[config.mk]
export PLATFORM = asap7
export DESIGN_NAME = mii_rx_framer
export DESIGN_NICKNAME = d
export VERILOG_FILES = /design/src/rtl/mii_rx_framer.sv
export SDC_FILE = /design/constraint.sdc
export NUM_CORES = 1
export LEC_CHECK = 0
export BUFFER_PORTS_ARGS = -buffer_cell BUFx2_ASAP7_75t_R
export CORE_ASPECT_RATIO = 0.6
export CORE_MARGIN = 2
export CORE_UTILIZATION = 60
export CORNER = BC
export DETAILED_ROUTE_END_ITERATION = 10
export GPL_ROUTABILITY_DRIVEN = 0
export PLACE_DENSITY_LB_ADDON = 0.15
export SLEW_MARGIN = 20
export SYNTH_ARGS = -nofsm -noshare
export SYNTH_HDL_FRONTEND = slang
export SYNTH_SLANG_ARGS = --single-unit
[constraint.sdc]
# times in ps, capacitances in fF
create_clock -name clk_in -period 560 [get_ports clk_in]
set_input_delay 28 -clock clk_in [delete_from_list [all_inputs] [get_ports clk_in]]
set_output_delay 28 -clock clk_in [all_outputs]
set_load 5 [all_outputs]
[src/rtl/mii_rx_framer.sv]
// MII receive framer: finds preamble/SFD, assembles bytes LSN first, checks CRC-32
// and length, and reports each frame with a one-cycle end-of-frame strobe and status.
module mii_rx_framer (
  input  logic        clk_in,
  input  logic        rst_n_in,
  input  logic        MII_RX_CLK,
  input  logic        MII_RX_EN,
  input  logic [3:0]  MII_RXD,
  output logic [7:0]  rx_data,
  output logic        rx_valid,
  output logic        rx_sof,
  output logic        rx_eof,
  output logic [10:0] rx_len,
  output logic [3:0]  rx_stat,
  output logic        rx_good
);

  typedef enum logic [1:0] {
    IDLE     = 2'd0,
    PREAMBLE = 2'd1,
    DATA     = 2'd2,
    DROP     = 2'd3
  } state_t;

  localparam logic [31:0] CRC_PRESET  = 32'hFFFF_FFFF;
  localparam logic [31:0] CRC_RESIDUE = 32'hDEBB_20E3;
  localparam logic [10:0] GIANT_LAST  = 11'd1518;

  state_t      state_r, state_s;
  logic        rx_clk_r;
  logic        tick_s;
  logic        phase_r;
  logic [3:0]  low_nib_r;
  logic [10:0] count_r;
  logic [10:0] count_next_s;
  logic [31:0] crc_r;
  logic [31:0] crc_next_s;
  logic [7:0]  byte_s;
  logic [3:0]  stat_s;
  logic        sfd_s;
  logic        byte_done_s;
  logic        frame_end_s;
  logic        giant_s;

  // Reflected CRC-32 update of one byte, LSB first.
  function automatic logic [31:0] crc32_byte(input logic [31:0] crc, input logic [7:0] data);
    logic [31:0] c;
    c = crc;
    for (int i = 0; i < 8; i++) begin
      if ((c[0] ^ data[i]) == 1'b1) begin
        c = (c >> 1) ^ 32'hEDB8_8320;
      end else begin
        c = c >> 1;
      end
    end
    return c;
  endfunction

  // Sample point is the clk_in cycle just after MII_RX_CLK falls (mid-nibble).
  assign tick_s       = rx_clk_r & ~MII_RX_CLK;
  assign byte_s       = {MII_RXD, low_nib_r};
  assign crc_next_s   = crc32_byte(crc_r, byte_s);
  assign count_next_s = (count_r == 11'd2047) ? count_r : count_r + 11'd1;
  assign stat_s       = {phase_r, 1'b0, (count_r < 11'd64), (crc_r != CRC_RESIDUE)};

  // Next-state logic and per-tick events.
  always_comb begin
    state_s     = state_r;
    sfd_s       = 1'b0;
    byte_done_s = 1'b0;
    frame_end_s = 1'b0;
    giant_s     = 1'b0;
    if (tick_s) begin
      case (state_r)
        IDLE: begin
          if (!MII_RX_EN) begin
            state_s = IDLE;
          end else if (MII_RXD == 4'h5) begin
            state_s = PREAMBLE;
          end else begin
            state_s = DROP;
          end
        end
        PREAMBLE: begin
          if (!MII_RX_EN) begin
            state_s = IDLE;
          end else if (MII_RXD == 4'h5) begin
            state_s = PREAMBLE;
          end else if (MII_RXD == 4'hD) begin
            state_s = DATA;
            sfd_s   = 1'b1;
          end else begin
            state_s = DROP;
          end
        end
        DATA: begin
          if (!MII_RX_EN) begin
            frame_end_s = 1'b1;
            state_s     = IDLE;
          end else if (phase_r) begin
            byte_done_s = 1'b1;
            if (count_r == GIANT_LAST) begin
              giant_s = 1'b1;
              state_s = DROP;
            end else begin
              state_s = DATA;
            end
          end else begin
            state_s = DATA;
          end
        end
        DROP: begin
          if (!MII_RX_EN) begin
            state_s = IDLE;
          end else begin
            state_s = DROP;
          end
        end
        default: state_s = IDLE;
      endcase
    end else begin
      state_s = state_r;
    end
  end

  // State register.
  always_ff @(posedge clk_in or negedge rst_n_in) begin
    if (!rst_n_in) begin
      state_r <= IDLE;
    end else begin
      state_r <= state_s;
    end
  end

  // Edge detector, nibble pairing, byte counter and CRC.
  always_ff @(posedge clk_in or negedge rst_n_in) begin
    if (!rst_n_in) begin
      rx_clk_r  <= 1'b0;
      phase_r   <= 1'b0;
      low_nib_r <= 4'h0;
      count_r   <= 11'd0;
      crc_r     <= 32'h0000_0000;
    end else begin
      rx_clk_r <= MII_RX_CLK;
      if (sfd_s) begin
        phase_r <= 1'b0;
        count_r <= 11'd0;
        crc_r   <= CRC_PRESET;
      end else if (tick_s && (state_r == DATA) && MII_RX_EN) begin
        if (phase_r) begin
          phase_r <= 1'b0;
          count_r <= count_next_s;
          crc_r   <= crc_next_s;
        end else begin
          phase_r   <= 1'b1;
          low_nib_r <= MII_RXD;
        end
      end
    end
  end

  // Registered outputs: strobes last one cycle, data/len/stat hold until replaced.
  always_ff @(posedge clk_in or negedge rst_n_in) begin
    if (!rst_n_in) begin
      rx_data  <= 8'h00;
      rx_valid <= 1'b0;
      rx_sof   <= 1'b0;
      rx_eof   <= 1'b0;
      rx_len   <= 11'd0;
      rx_stat  <= 4'h0;
      rx_good  <= 1'b0;
    end else begin
      rx_valid <= byte_done_s;
      rx_sof   <= byte_done_s && (count_r == 11'd0);
      rx_eof   <= frame_end_s | giant_s;
      rx_good  <= frame_end_s && (stat_s == 4'h0);
      if (byte_done_s) begin
        rx_data <= byte_s;
      end
      if (giant_s) begin
        rx_len  <= count_next_s;
        rx_stat <= 4'b0100;
      end else if (frame_end_s) begin
        rx_len  <= count_r;
        rx_stat <= stat_s;
      end
    end
  end

endmodule

== After elaboration in Yosys (flattened, before gate mapping) ==
Cells that the tools add are included.

* Latch bits: 0
* Bits in registers: 78
* Input port bits: 8
* Memories: 0
* Logic and storage cells: 105
* Memory bits (writable): 0
* Memory bits (read-only): 0
* Output and inout bits: 27

* Reduce and logical (&&, ||, !) cells: 12
* Div/mod/pow operators: 0
* $mul: 0
* Multiplexer cells: 49
* Bitwise gates (word level): 21
* $add $sub $neg: 1
* Equality and inequality tests: 8
* Shift operators: 0
* Order comparisons: 1

{| class="wikitable"
|+ Operators with widths
! operator !! count
|-
| $mux 32 || 11
|-
| $not 13->14 || 8
|-
| $mux 11 || 6
|-
| $ne 32x32->1 const B || 1
|-
| $eq 11x11->1 const B || 2
|-
| $mux 1 || 22
|-
| $mux 2 || 7
|-
| $add 11x1->11 const B || 1
|-
| $logic_not 11->1 || 1
|-
| $lt 11x7->1 const B || 1
|-
| $mux 4 || 2
|-
| $pmux 2 s4 || 1
|-
| $xor 1x1->1 || 8
|-
| $reduce_bool 2->1 || 3
|-
| $eq 2x2->1 const B || 2
|-
| $eq 4x3->1 const B || 1
|-
| $eq 4x4->1 const B || 1
|-
| $logic_and 1x1->1 || 4
|-
| $logic_not 4->1 || 1
|-
| $not 1->1 || 3
|-
| $reduce_and 3->1 || 1
|-
| $eq 2x1->1 const B || 1
|-
| $logic_not 2->1 || 1
|-
| $reduce_and 2->1 || 1
|-
| 2 further kinds || 2
|}

== Depth between registers and ports, before layout ==
Gate-level depths: netlist (run 1).

* Depth in word-level cells: 19
* Gate-level depth with buffers: 8
* Mapped depth without buffers: 6

== Worst setup path after synthesis (run 1) ==
Ideal clock, no wire load.

* Path type: reg-to-reg
* From: register count_r[2]
* To: register count_r[1]
* Arrival time: 187.3 ps
* Library setup time: 14.7 ps
* Path buffers: 1
* Slack: 358.0 ps
* Cell stages (with the launch flop): 7
* Path through: DFFASRHQNx1 -> OR4x1 -> OR4x1 -> BUFx3 -> NAND2x1 -> OA21x2 -> OA21x2

* Longest elaborated chain between the ends: 5

{| class="wikitable"
|+ RTL lines
! what !! line !! RTL
|-
| start, declared || 34 || <nowiki>logic [10:0] count_r;</nowiki>
|-
| start signal, assigned || 152 || <nowiki>count_r <= count_next_s;</nowiki>
|-
| $eq 11x11->1 || 63 || <nowiki>assign count_next_s = (count_r == 11'd2047) ? count_r : count_r + 11'd1;</nowiki>
|-
| $mux 11 || 63 ||
|-
| $mux 11 || 150 || <nowiki>if (phase_r) begin</nowiki>
|-
| $mux 11 || 149 || <nowiki>end else if (tick_s && (state_r == DATA) && MII_RX_EN) begin</nowiki>
|-
| $mux 11 || 145 || <nowiki>if (sfd_s) begin</nowiki>
|}

Every way passes these cells. The select of a mux whose other input is x is not followed.
A chain may end at the register's enable or synchronous reset.

== Worst setup path after layout (run 1) ==
* From: register rx_clk_r
* To: register rx_data[5]

* Longest elaborated chain between the ends: 2

{| class="wikitable"
|+ RTL lines
! what !! line !! RTL
|-
| start, declared || 30 || <nowiki>logic rx_clk_r;</nowiki>
|-
| start signal, assigned || 138 || <nowiki>rx_clk_r <= 1'b0;</nowiki>
|-
| start signal, assigned || 144 || <nowiki>rx_clk_r <= MII_RX_CLK;</nowiki>
|-
| $and 1x1->1 || 60 || <nowiki>assign tick_s = rx_clk_r & ~MII_RX_CLK;</nowiki>
|-
| $mux 1 || 73 || <nowiki>if (tick_s) begin</nowiki>
|-
| end signal, assigned || 178 || <nowiki>rx_data <= byte_s;</nowiki>
|-
| end, declared || 9 || <nowiki>output logic [7:0] rx_data,</nowiki>
|}

Every way passes these cells.

==> results of run 1 <==
[kinds of logic (layout without fill, tap and decap cells)]
group	after synthesis	in the layout	synth area share [%]
AO/OA/AOI/OAI	100	100	18.5
flip-flops	78	78	45.6
buffers and inverters	77	112	7.98
AND/OR/NAND/NOR	72	72	10.5
XOR/XNOR	70	70	17.3
other	1	78	0.0674
[final cells by class]
type,instances,area [um2],area share (%)
multi-input cells,242,30.1,41.5
flip-flops and latches,78,29.6,40.8
repair buffers,44,3.72,5.13
tie cells,78,3.41,4.71
inverters,54,2.41,3.32
well taps,58,1.69,2.34
clock buffers,11,1.33,1.83
clock inverters,3,0.233,0.322
[state kept, by name, summed over array words and instances, names as in the netlist]
name,count
crc_r,32
count_r,11
rx_len,11
rx_data,8
low_nib_r,4
rx_stat,4
state_r,2
phase_r,1
rx_clk_r,1
rx_eof,1
rx_good,1
rx_sof,1
rx_valid,1
[through the flow]
stage               instances  setup WS, ps  power (W)  utilization [%]  cell area, um2
finish                    568           245    0.00135             69.3            72.4
global route              568           235    0.00139             69.3            72.4
CTS                       563           256    0.00135             68.5            71.6
detailed placement        545           259    0.00122             66.7            69.7
global placement          545           264    0.00121             66.7            69.7
floorplan                 475           358    0.00113                -            68.2
[metal layers]
| metal | vias up | global-route usage, % | share of wire, % |
|---|---|---|---|
| M7 | - | 0 | 0 |
| M6 | 0 | 0 | 0 |
| M5 | 0 | 1.25 | 2.2 |
| M4 | 25 | 2.80 | 14 |
| M3 | 300 | 11.4 | 41 |
| M2 | 2292 | 19.2 | 42 |
| M1 | 1466 | - | - |
[final timing paths]
path                                        from                       end  slack [ps]  depth (start not counted)
setup / recovery              rx_clk_r$_DFF_PN0_    rx_data[5]$_DFFE_PN0P_         245                          6
hold / removal                          rst_n_in     rx_len[6]$_DFFE_PN0P_           2                          3
setup reg to reg              rx_clk_r$_DFF_PN0_    rx_data[5]$_DFFE_PN0P_         245                          6
hold reg to reg            crc_r[22]$_DFFE_PN0P_     crc_r[22]$_DFFE_PN0P_          39                          1
max in group asynchronous               rst_n_in    state_r[1]$_DFFE_PN0P_         509                          4
min in group clk_in                   MII_RXD[3]  low_nib_r[3]$_DFFE_PN0P_           4                          2
[power by group]
part | total, W | internal [W] | switching (W) | leakage, nW
Sequential | 0.000374 | 0.000298 | 0.0000765 | 9.29
Clock | 0.000132 | 0.0000613 | 0.0000707 | 1.23
Combinational | 0.000841 | 0.000507 | 0.000335 | 27.6
Total | 0.00135 | 0.000865 | 0.000482 | 38.2
[worst max-delay path, cell delays in order (launching register included)]
cell and delay [ps]:
DFFASRHQNx1 46, OR2x2 22, OR5x1 60, INVx2 49, BUFx3 53, AND2x2 28, AO21x1 12
[synth_stat cells, types with 6 or more instances]
library cell	n	area (um2)
AND2x2	6	0.525
AND4x1	7	0.714
AO21x1	17	1.49
AOI22x1	32	4.67
BUFx2	8	0.583
DFFASRHQNx1	78	29.6
INVx1	51	2.23
NAND2x1	23	2.01
NOR2x1	6	0.525
OA21x2	27	2.76
OAI21x1	8	0.933
OR3x1	8	0.700
OR4x1	11	1.12
XNOR2x2	59	9.46
XOR2x2	11	1.76
[timing repair]
action	in CTS	in global routing
hold buffers	4	3
endpoints found under the hold margin	3	14
setup buffers	0	0
==> summary.txt, run 1 <==
Run status
  • Status: complete, no violations

Pwr
  • PwrDens: 18600 nW/um2
  • Worst vdd ir: 5.39 mV
  • Static Leak: 38.2 nW

Clock tree
  • TritonCTS buffer count: 9
  • Clock tree from TritonCTS: done
  • Clock Latency Late Sink: 48 ps
  • Worst-path clk slew: 19 ps
  • CTS Sinks: 78
  • Max Root-Sink Buffers: 2
  • Root Driver: BUFx4
  • Resized cells post-CTS: 0
  • H-tree levels: 3

Flow run
  • Max-Cap Viols: 0

Floorplanning
  • Die span in y: 12.1 um
  • Die X: 17.4 um
  • Rows: 29
  • Core Box Area: 104 um2
  • Die area: 210 um2
  • IO Pins: 35
  • Initial core utilization: 62.1%

Detailed routing
  • DR WL M4: 171 um
  • Via count: 4083
  • Pre-antenna DRT Iters: 4
  • Wire per inst: 2.12 um
  • Routed Antenna Nets: 0
  • Vias/cell: 7.19
  • Detailed-route DRC error count: 0
  • M3 wire len: 497 um
  • DR iter-0 viols: 144
  • M2 WL: 511 um
  • Total Wirelength: 1.21 mm

STA
  • F_max: 3.18 GHz
  • Worst clock skew: 3.71 ps
  • Hold Violations, Final: 0
  • Setup violations, final: 0
  • Worst Hold Slack: 1.62 ps
  • Setup TNS Final: 0 ps
  • Unrepaired setup endpoints after global routing: no
  • Minimum clock period: 315 ps
  • Final Max Tran Viols: 0
  • Worst-Margin Slew: 193 ps
  • Worst rel slew slack: 39.8%
  • Final Cycle Share: 56.2%

Layout
  • Most frequent cells in the layout: 78 x DFFASRHQNx1, 78 x TIEHIx1, 59 x XNOR2x2
  • Layout area overhead: 11.7%
  • # nets final: 515
  • Antenna Cells: 0
  • Ratio of cells with drive above 1 in the final layout: 33.9%
  • Fillcell total: 545

Synthesis
  • Yosys warnings: 1
  • Unique masters post-synth: 33
  • Post-Synthesis Cells: 398
  • Synthesized area per cell: 0.163 um2
  • Top FF cell, synth: DFFASRHQNx1
  • Ys async rst share: 100%
  • Synthesized flop and latch total: 78
  • Post-Syn Area: 64.9 um2
  • Register area share after synthesis: 45.6%

Setup path
  • WS Path Type: reg -> reg
  • Worst setup EP type: flop
  • Crit-path max FO: 35
  • Worst Path Arrival: 349 ps
  • Startpoint types: flop
  • CP required: 594 ps

Global route
  • Vias in the first global route: 3544
  • First-pass GRT wire length: 1.90 mm
  • Pin count of the biggest net entering global routing: 79
  • Total GRT Usage: 7.03%
  • GRT Residual Overflow: 0

Placement
  • DPL Wire Length: 885 um
  • I/O Buffers: 34

Hold path
  • Hold crit path type: in -> async
No activity file was read; power rests on OpenSTA's default activity.
==> run 2: changes to the inputs <==
--- a/config.mk
+++ b/config.mk
@@ -5,6 +5,7 @@
 export SDC_FILE = /design/constraint.sdc
 export NUM_CORES = 1
 export LEC_CHECK = 0
+export ABC_AREA = 1
 export BUFFER_PORTS_ARGS = -buffer_cell BUFx2_ASAP7_75t_R
 export CORE_ASPECT_RATIO = 0.6
 export CORE_MARGIN = 2
==> constraint.sdc (replaced) <==
# times in ps, capacitances in fF
create_clock -name clk_in -period 320 [get_ports clk_in]
set_input_delay 16 -clock clk_in [delete_from_list [all_inputs] [get_ports clk_in]]
set_output_delay 16 -clock clk_in [all_outputs]
set_load 5 [all_outputs]
==> run 2 against run 1 <==
Die area up 2.0%. First-iteration DRC count fell by 9.0%. Global-route usage up 0.53 points. Core utilization increased by 2.7 points. Sequential power up 72%. Final cell count increased by 10%. Sequential share of layout area is 2.2 points lower. Wire length increased by 7.6%. Critical endpoint is now count_r[9]$_DFFE_PN0P_.
==> summary.txt, run 2 <==
Setup path
  • R2R Setup Slk: 74 ps (was 245 ps)
  • Worst path slowest cell: DFFASRHQNx1 (was OR5x1)
  • R2r endpoint: count_r[9]$_DFFE_PN0P_ (was rx_data[5]$_DFFE_PN0P_)
  • Crit-path max FO: 46 (was 35)
  • R2R Path Start: rx_clk_r$_DFF_PN0_ (unchanged)
  • Startpoint types: flop (unchanged)
  • WS Path Type: reg -> reg (unchanged)
  • Worst Path Arrival: 281 ps (was 349 ps)
  • Crit-path cells: NOR2x1, AND2x2, AND3x1, BUFx6f, INVx3, AO21x1, OAI21x1 (was OR2x2, OR5x1, INVx2, BUFx3, AND2x2, AO21x1)
  • R2R cell count: 7 (was 6)
  • Max incr delay on CP: 43 ps (was 60 ps)
  • CP required: 355 ps (was 594 ps)
  • Worst setup EP type: flop (unchanged)

Synthesis
  • Count leader, synth: DFFASRHQNx1 (unchanged)
  • Ys async rst share: 100% (unchanged)
  • Compound-Gate Fraction of Synth Area: 17.4% (was 18.5%)
  • XOR/XNOR share of the synthesized area: 17.9% (was 17.3%)
  • Area leader, netlist: DFFASRHQNx1 (unchanged)
  • Largest family of logic cells by synthesized area: XOR/XNOR gates (was compound AO/OA/AOI/OAI gates)
  • Synth area leaders: DFFASRHQNx1 44%, XOR2x2 14%, AOI22x1 6.3% (was DFFASRHQNx1 46%, XNOR2x2 15%, AOI22x1 7.2%)
  • Synthesized flop and latch total: 78 (unchanged)
  • Top FF cell, synth: DFFASRHQNx1 (unchanged)
  • Unique masters post-synth: 32 (was 33)
  • Top cells by count, synth: 78 x DFFASRHQNx1, 70 x INVx1, 58 x XOR2x2 (was 78 x DFFASRHQNx1, 59 x XNOR2x2, 51 x INVx1)
  • Adder-Cell Fraction of Synth Area: 0% (unchanged)
  • Post-Syn Area: 66.7 um2 (was 64.9 um2)
  • Post-synth top area share: 44.4% (was 45.6%)
  • Yosys warnings: 1 (unchanged)
  • Synthesized area per cell: 0.154 um2 (was 0.163 um2)
  • Register area share after synthesis: 44.4% (was 45.6%)
  • Area fraction in and, or, nand and nor cells after synthesis: 13.9% (was 10.5%)
  • Post-Synthesis Cells: 433 (was 398)

Pwr
  • PwrDens: 40000 nW/um2 (was 18600 nW/um2)
  • Worst vdd ir: 12.4 mV (was 5.39 mV)
  • Static Leak: 41.2 nW (was 38.2 nW)

Layout
  • Fin cells: 625 (was 568)
  • Layout area overhead: 14.7% (was 11.7%)
  • Largest register FFs: 32 (unchanged)
  • Largest regs: crc_r x32, count_r x11, rx_len x11 (unchanged)
  • Finished Cell Area: 76.5 um2 (was 72.4 um2)
  • Top reg by flops: crc_r (unchanged)
  • Antenna Cells: 0 (unchanged)
  • Most frequent cells in the layout: 78 x DFFASRHQNx1, 78 x TIEHIx1, 70 x INVx1 (was 78 x DFFASRHQNx1, 78 x TIEHIx1, 59 x XNOR2x2)
  • Ratio of cells with drive above 1 in the final layout: 28.9% (was 33.9%)
  • # nets final: 570 (was 515)

Placement
  • Placed Instances: 596 (was 545)
  • I/O Buffers: 34 (unchanged)
  • Placed instance area: 73.9 um2 (was 69.7 um2)
  • DPL Wire Length: 986 um (was 885 um)

STA
  • Hold Violations, Final: 0 (unchanged)
  • Setup TNS Final: 0 ps (unchanged)
  • Final Cycle Share: 76.9% (was 56.2%)
  • Worst-Margin Slew: 150 ps (was 193 ps)
  • Final Max Tran Viols: 0 (unchanged)
  • Minimum clock period: 246 ps (was 315 ps)
  • Setup violations, final: 0 (unchanged)
  • F_max: 4.06 GHz (was 3.18 GHz)
  • Worst rel slew slack: 53.2% (was 39.8%)
  • Worst clock skew: 3.08 ps (was 3.71 ps)
  • Unrepaired setup endpoints after global routing: no (unchanged)

Floorplanning
  • Die X: 17.6 um (was 17.4 um)
  • Die span in y: 12.2 um (was 12.1 um)
  • IO Pins: 35 (unchanged)
  • Rows: 29 (unchanged)
  • Initial core utilization: 62.8% (was 62.1%)
  • Die area: 214 um2 (was 210 um2)
  • Core Box Area: 106 um2 (was 104 um2)

Global route
  • First-pass GRT wire length: 2.08 mm (was 1.90 mm)
  • Vias in the first global route: 3872 (was 3544)
  • Pin count of the biggest net entering global routing: 47 (was 79)
  • GRT Residual Overflow: 0 (unchanged)
  • Total GRT Usage: 7.55% (was 7.03%)

Detailed routing
  • Routed Antenna Nets: 0 (unchanged)
  • Vias/cell: 6.96 (was 7.19)
  • Pre-antenna DRT Iters: 3 (was 4)
  • Total Wirelength: 1.30 mm (was 1.21 mm)
  • Via count: 4347 (was 4083)
  • Wire per inst: 2.08 um (was 2.12 um)
  • Detailed-route DRC error count: 0 (unchanged)
  • DR iter-0 viols: 131 (was 144)

Clock tree
  • TritonCTS buffer count: 9 (unchanged)
  • Worst-path clk slew: 18 ps (was 19 ps)
  • Resized cells post-CTS: 0 (unchanged)
  • Clock tree from TritonCTS: done (unchanged)
  • CTS Sinks: 78 (unchanged)
  • Clock Latency Late Sink: 48 ps (about the same)
  • Max Root-Sink Buffers: 2 (unchanged)
  • H-tree levels: 3 (unchanged)
  • Root Driver: BUFx4 (unchanged)

Hold path
  • Hold crit path type: in -> async (unchanged)

Flow run
  • Max-Cap Viols: 0 (unchanged)

Run status
  • Status: complete, no violations (unchanged)
-- run 2: kinds of logic after synthesis --
kind of cell           count (synthesis)
XOR/XNOR                              74
AND/OR/NAND/NOR                       99
AO/OA/AOI/OAI                         96
other                                  1
buffers and inverters                 85
flip-flops                            78
-- run 2: power breakdown --
part           internal (W)  leakage [nW]  switching, W  total (W)
combinational       0.00116          30.9       0.00102    0.00218
clock              0.000101          1.23      0.000135   0.000235
sequential         0.000510          9.08      0.000134   0.000644
total               0.00177          41.2       0.00129    0.00306
-- run 2: layer usage --
| layer | wire (um) | GRT usage [%] |
|---|---|---|
| M2 | 533 | 20.5 |
| M3 | 555 | 12.7 |
| M4 | 192 | 2.64 |
| M5 | 17 | 1.35 |
| M6 | 0 | 0 |
| M7 | 0 | 0 |
-- run 2: cell type report --
class / instances / area, um2
flip-flops and latches: 78 / 29.6
fillers: 553 / 29.7
tie cells: 78 / 3.41
inverters: 71 / 3.13
repair buffers: 55 / 4.24
clock inverters: 5 / 0.394
multi-input cells: 269 / 32.8
clock buffers: 11 / 1.22
well taps: 58 / 1.69
-- run 2: worst max path at each step --
stage,cells past startpoint,slack [ps],end,start
floorplan,6,118,crc_r[22]$_DFFE_PN0P_,low_nib_r[0]$_DFFE_PN0P_
global placement,6,87,rx_len[8]$_DFFE_PN0P_,count_r[5]$_DFFE_PN0P_
detailed placement,6,82,rx_len[6]$_DFFE_PN0P_,count_r[5]$_DFFE_PN0P_
CTS,6,79,rx_len[6]$_DFFE_PN0P_,count_r[10]$_DFFE_PN0P_
global route,6,70,rx_len[6]$_DFFE_PN0P_,count_r[10]$_DFFE_PN0P_
finish,7,74,count_r[9]$_DFFE_PN0P_,rx_clk_r$_DFF_PN0_
-- run 2: through the flow --
stage	util [%]	total power (W)	setup WS (ps)	hold slack, ps
finish	72.1	0.00306	74.0	3.66
floorplan	-	0.00260	118	-0.903
global placement	69.6	0.00279	87.1	20.7
global route	72.1	0.00315	69.7	2.74
CTS	72.1	0.00305	79.0	5.61
detailed placement	69.6	0.00282	81.6	20.8
-- run 2: timing repair --
item	4_1_cts	5_1_grt
hold buffers	13	0
setup buffers	0	0
hold endpoints to repair	50	0
-- run 2: critical path: cells and delay by family, from the launching register on --
| kind | cells | cell delay (ps) |
|---|---|---|
| AOI/OAI and AO/OA | 2 | 35 |
| and+or+nand+nor | 3 | 66 |
| DFF | 1 | 43 |
| buffers and inverters | 2 | 67 |
==> run 3: changes to the inputs <==
==> constraint.sdc (replaced) <==
# times in ps, capacitances in fF
create_clock -name clk_in -period 245 [get_ports clk_in]
set_input_delay 12.25 -clock clk_in [delete_from_list [all_inputs] [get_ports clk_in]]
set_output_delay 12.25 -clock clk_in [all_outputs]
set_load 5 [all_outputs]
==> run 3 against run 2 <==
Fmax grew 9.6%. Core utilization increased by 0.21 points. Global-route usage about the same. Largest cell class unchanged. Combinational power grew 30%. Final cell count grew 0.32%. Register-to-register slack got worse by 53 ps. Wire length up 1.2%.
==> summary.txt, run 3 (synthesized netlist as in run 2, its figures left out) <==
Floorplanning
  • Rows: 29 (unchanged)
  • Die X: 17.6 um (unchanged)
  • Initial core utilization: 62.8% (unchanged)
  • IO Pins: 35 (unchanged)
  • Die area: 214 um2 (unchanged)
  • Core Box Area: 106 um2 (unchanged)
  • Die span in y: 12.2 um (unchanged)

Pwr
  • Static Leak: 41.4 nW (was 41.2 nW)
  • Worst vdd ir: 24.7 mV (was 12.4 mV)
  • Pwr Total: 0.00398 W (was 0.00306 W)
  • PwrDens: 51900 nW/um2 (was 40000 nW/um2)

Detailed routing
  • Detailed-route DRC error count: 0 (unchanged)
  • Total Wirelength: 1.31 mm (was 1.30 mm)
  • DR iter-0 viols: 124 (was 131)
  • Vias/cell: 6.99 (was 6.96)
  • Routed Antenna Nets: 0 (unchanged)
  • Via count: 4384 (was 4347)
  • Pre-antenna DRT Iters: 3 (unchanged)
  • Wire per inst: 2.09 um (was 2.08 um)

Setup path
  • CP required: 279 ps (was 355 ps)
  • Worst setup EP type: flop (unchanged)
  • Worst Path Arrival: 259 ps (was 281 ps)
  • Crit-path max FO: 9 (was 46)
  • WS Path Type: reg -> reg (unchanged)
  • Startpoint types: flop (unchanged)

Placement
  • Setup slack at placement: 28.4 ps (was 81.6 ps)
  • I/O Buffers: 34 (unchanged)
  • DPL Wire Length: 996 um (was 986 um)

Clock tree
  • Post-CTS Setup Repair Bufs: 0 (unchanged)
  • TritonCTS buffer count: 9 (unchanged)
  • Worst-path clk slew: 19 ps (was 18 ps)
  • Clock tree from TritonCTS: done (unchanged)
  • H-tree levels: 3 (unchanged)
  • Root Driver: BUFx4 (unchanged)
  • CTS Sinks: 78 (unchanged)
  • Resized cells post-CTS: 0 (unchanged)
  • Max Root-Sink Buffers: 2 (unchanged)
  • Clock Latency Late Sink: 49 ps (was 48 ps)

Layout
  • Top reg by flops: crc_r (unchanged)
  • # nets final: 572 (was 570)
  • Antenna Cells: 0 (unchanged)
  • Fillcell total: 550 (was 553)
  • Ratio of cells with drive above 1 in the final layout: 29.2% (was 28.9%)
  • Most frequent cells in the layout: 78 x DFFASRHQNx1, 78 x TIEHIx1, 70 x INVx1 (unchanged)
  • Layout area overhead: 15.0% (was 14.7%)
  • Largest register FFs: 32 (unchanged)
  • Largest regs: crc_r x32, count_r x11, rx_len x11 (unchanged)

STA
  • Final Cycle Share: 91.6% (was 76.9%)
  • Worst rel slew slack: 49.0% (was 53.2%)
  • Hold Violations, Final: 0 (unchanged)
  • Post-route setup slack: 20.6 ps (was 74.0 ps)
  • Setup violations, final: 0 (unchanged)
  • Minimum clock period: 224 ps (was 246 ps)
  • Final Max Tran Viols: 0 (unchanged)
  • Worst clock skew: 3.98 ps (was 3.08 ps)
  • F_max: 4.46 GHz (was 4.06 GHz)
  • Setup TNS Final: 0 ps (unchanged)
  • Worst-Margin Slew: 163 ps (was 150 ps)
  • Unrepaired setup endpoints after global routing: no (unchanged)

Flow run
  • Max-Cap Viols: 0 (unchanged)

Run status
  • Status: complete, no violations (unchanged)

Global route
  • First-pass GRT wire length: 2.08 mm (unchanged)
  • Total GRT Usage: 7.60% (was 7.55%)
  • Pin count of the biggest net entering global routing: 42 (was 47)
  • Vias in the first global route: 3743 (was 3872)
  • GRT Residual Overflow: 0 (unchanged)

Hold path
  • Hold crit path type: in -> reg (was in -> async)
[run 3: per-stage QoR]
step / util (%) / cells / cell area [um2] / hold WS [ps]
2_1_floorplan: - / 510 / 70.0 / -4.65
3_3_place_gp: 69.7 / 596 / 74.0 / 15.1
3_5_place_dp: 69.7 / 596 / 74.0 / 15.2
4_1_cts: 72.2 / 626 / 76.6 / 1.12
5_1_grt: 72.3 / 627 / 76.7 / 4.85
6_report: 72.3 / 627 / 76.7 / 6.45
[run 3: report_power, final]
group          internal, W  switching (W)  total (W)  leakage (nW)
logic              0.00151        0.00132    0.00284          31.1
registers         0.000667       0.000176   0.000843          9.08
clock network     0.000123       0.000179   0.000302          1.17
total              0.00230        0.00168    0.00398          41.4
[run 3: final timing paths]
| path | depth (start not counted) | start | end | slack (ps) |
|---|---|---|---|---|
| worst max-delay path | 8 | count_r[0]$_DFFE_PN0P_ | count_r[9]$_DFFE_PN0P_ | 21 |
| worst min-delay path | 4 | MII_RX_EN | phase_r$_DFFE_PN0P_ | 6 |
| max in group asynchronous | 4 | rst_n_in | count_r[5]$_DFFE_PN0P_ | 181 |
| worst min register to register | 1 | rx_len[4]$_DFFE_PN0P_ | rx_len[4]$_DFFE_PN0P_ | 38 |
| min in group asynchronous | 3 | rst_n_in | crc_r[0]$_DFFE_PN0P_ | 8 |
| worst max register to register | 8 | count_r[0]$_DFFE_PN0P_ | count_r[9]$_DFFE_PN0P_ | 21 |
[run 3: final cells by class]
cell class / instances / area, um2 / area share (%)
well taps: 58 / 1.69 / 2.21
clock buffers: 11 / 1.17 / 1.52
repair buffers: 57 / 4.51 / 5.87
tie cells: 78 / 3.41 / 4.45
flip-flops and latches: 78 / 29.6 / 38.6
inverters: 71 / 3.13 / 4.09
multi-input cells: 269 / 32.8 / 42.8
clock inverters: 5 / 0.408 / 0.532
[run 3: what timing repair did]
item / 4_1_cts / 5_1_grt
hold buffers: 14 / 1
hold endpoints to repair: 49 / 1
setup endpoints to repair: 0 / 0
[run 3: worst max-delay path: stages (launching register included)]
cell         delay [ps]
DFFASRHQNx1          58
NOR2x2               19
NAND2x1              18
NOR2x1               18
AND3x1               32
NAND2x1              22
OR2x2                21
NOR2x1               10
OAI21x1              10
[run 3: layer usage]
layer / vias up / wire length, um / GRT usage [%]
M7: - / 0 / 0
M6: 0 / 0 / 0
M5: 0 / 19 / 1.33
M4: 33 / 190 / 2.62
M3: 350 / 552 / 12.5
M2: 2425 / 550 / 21.1
M1: 1576 / - / -
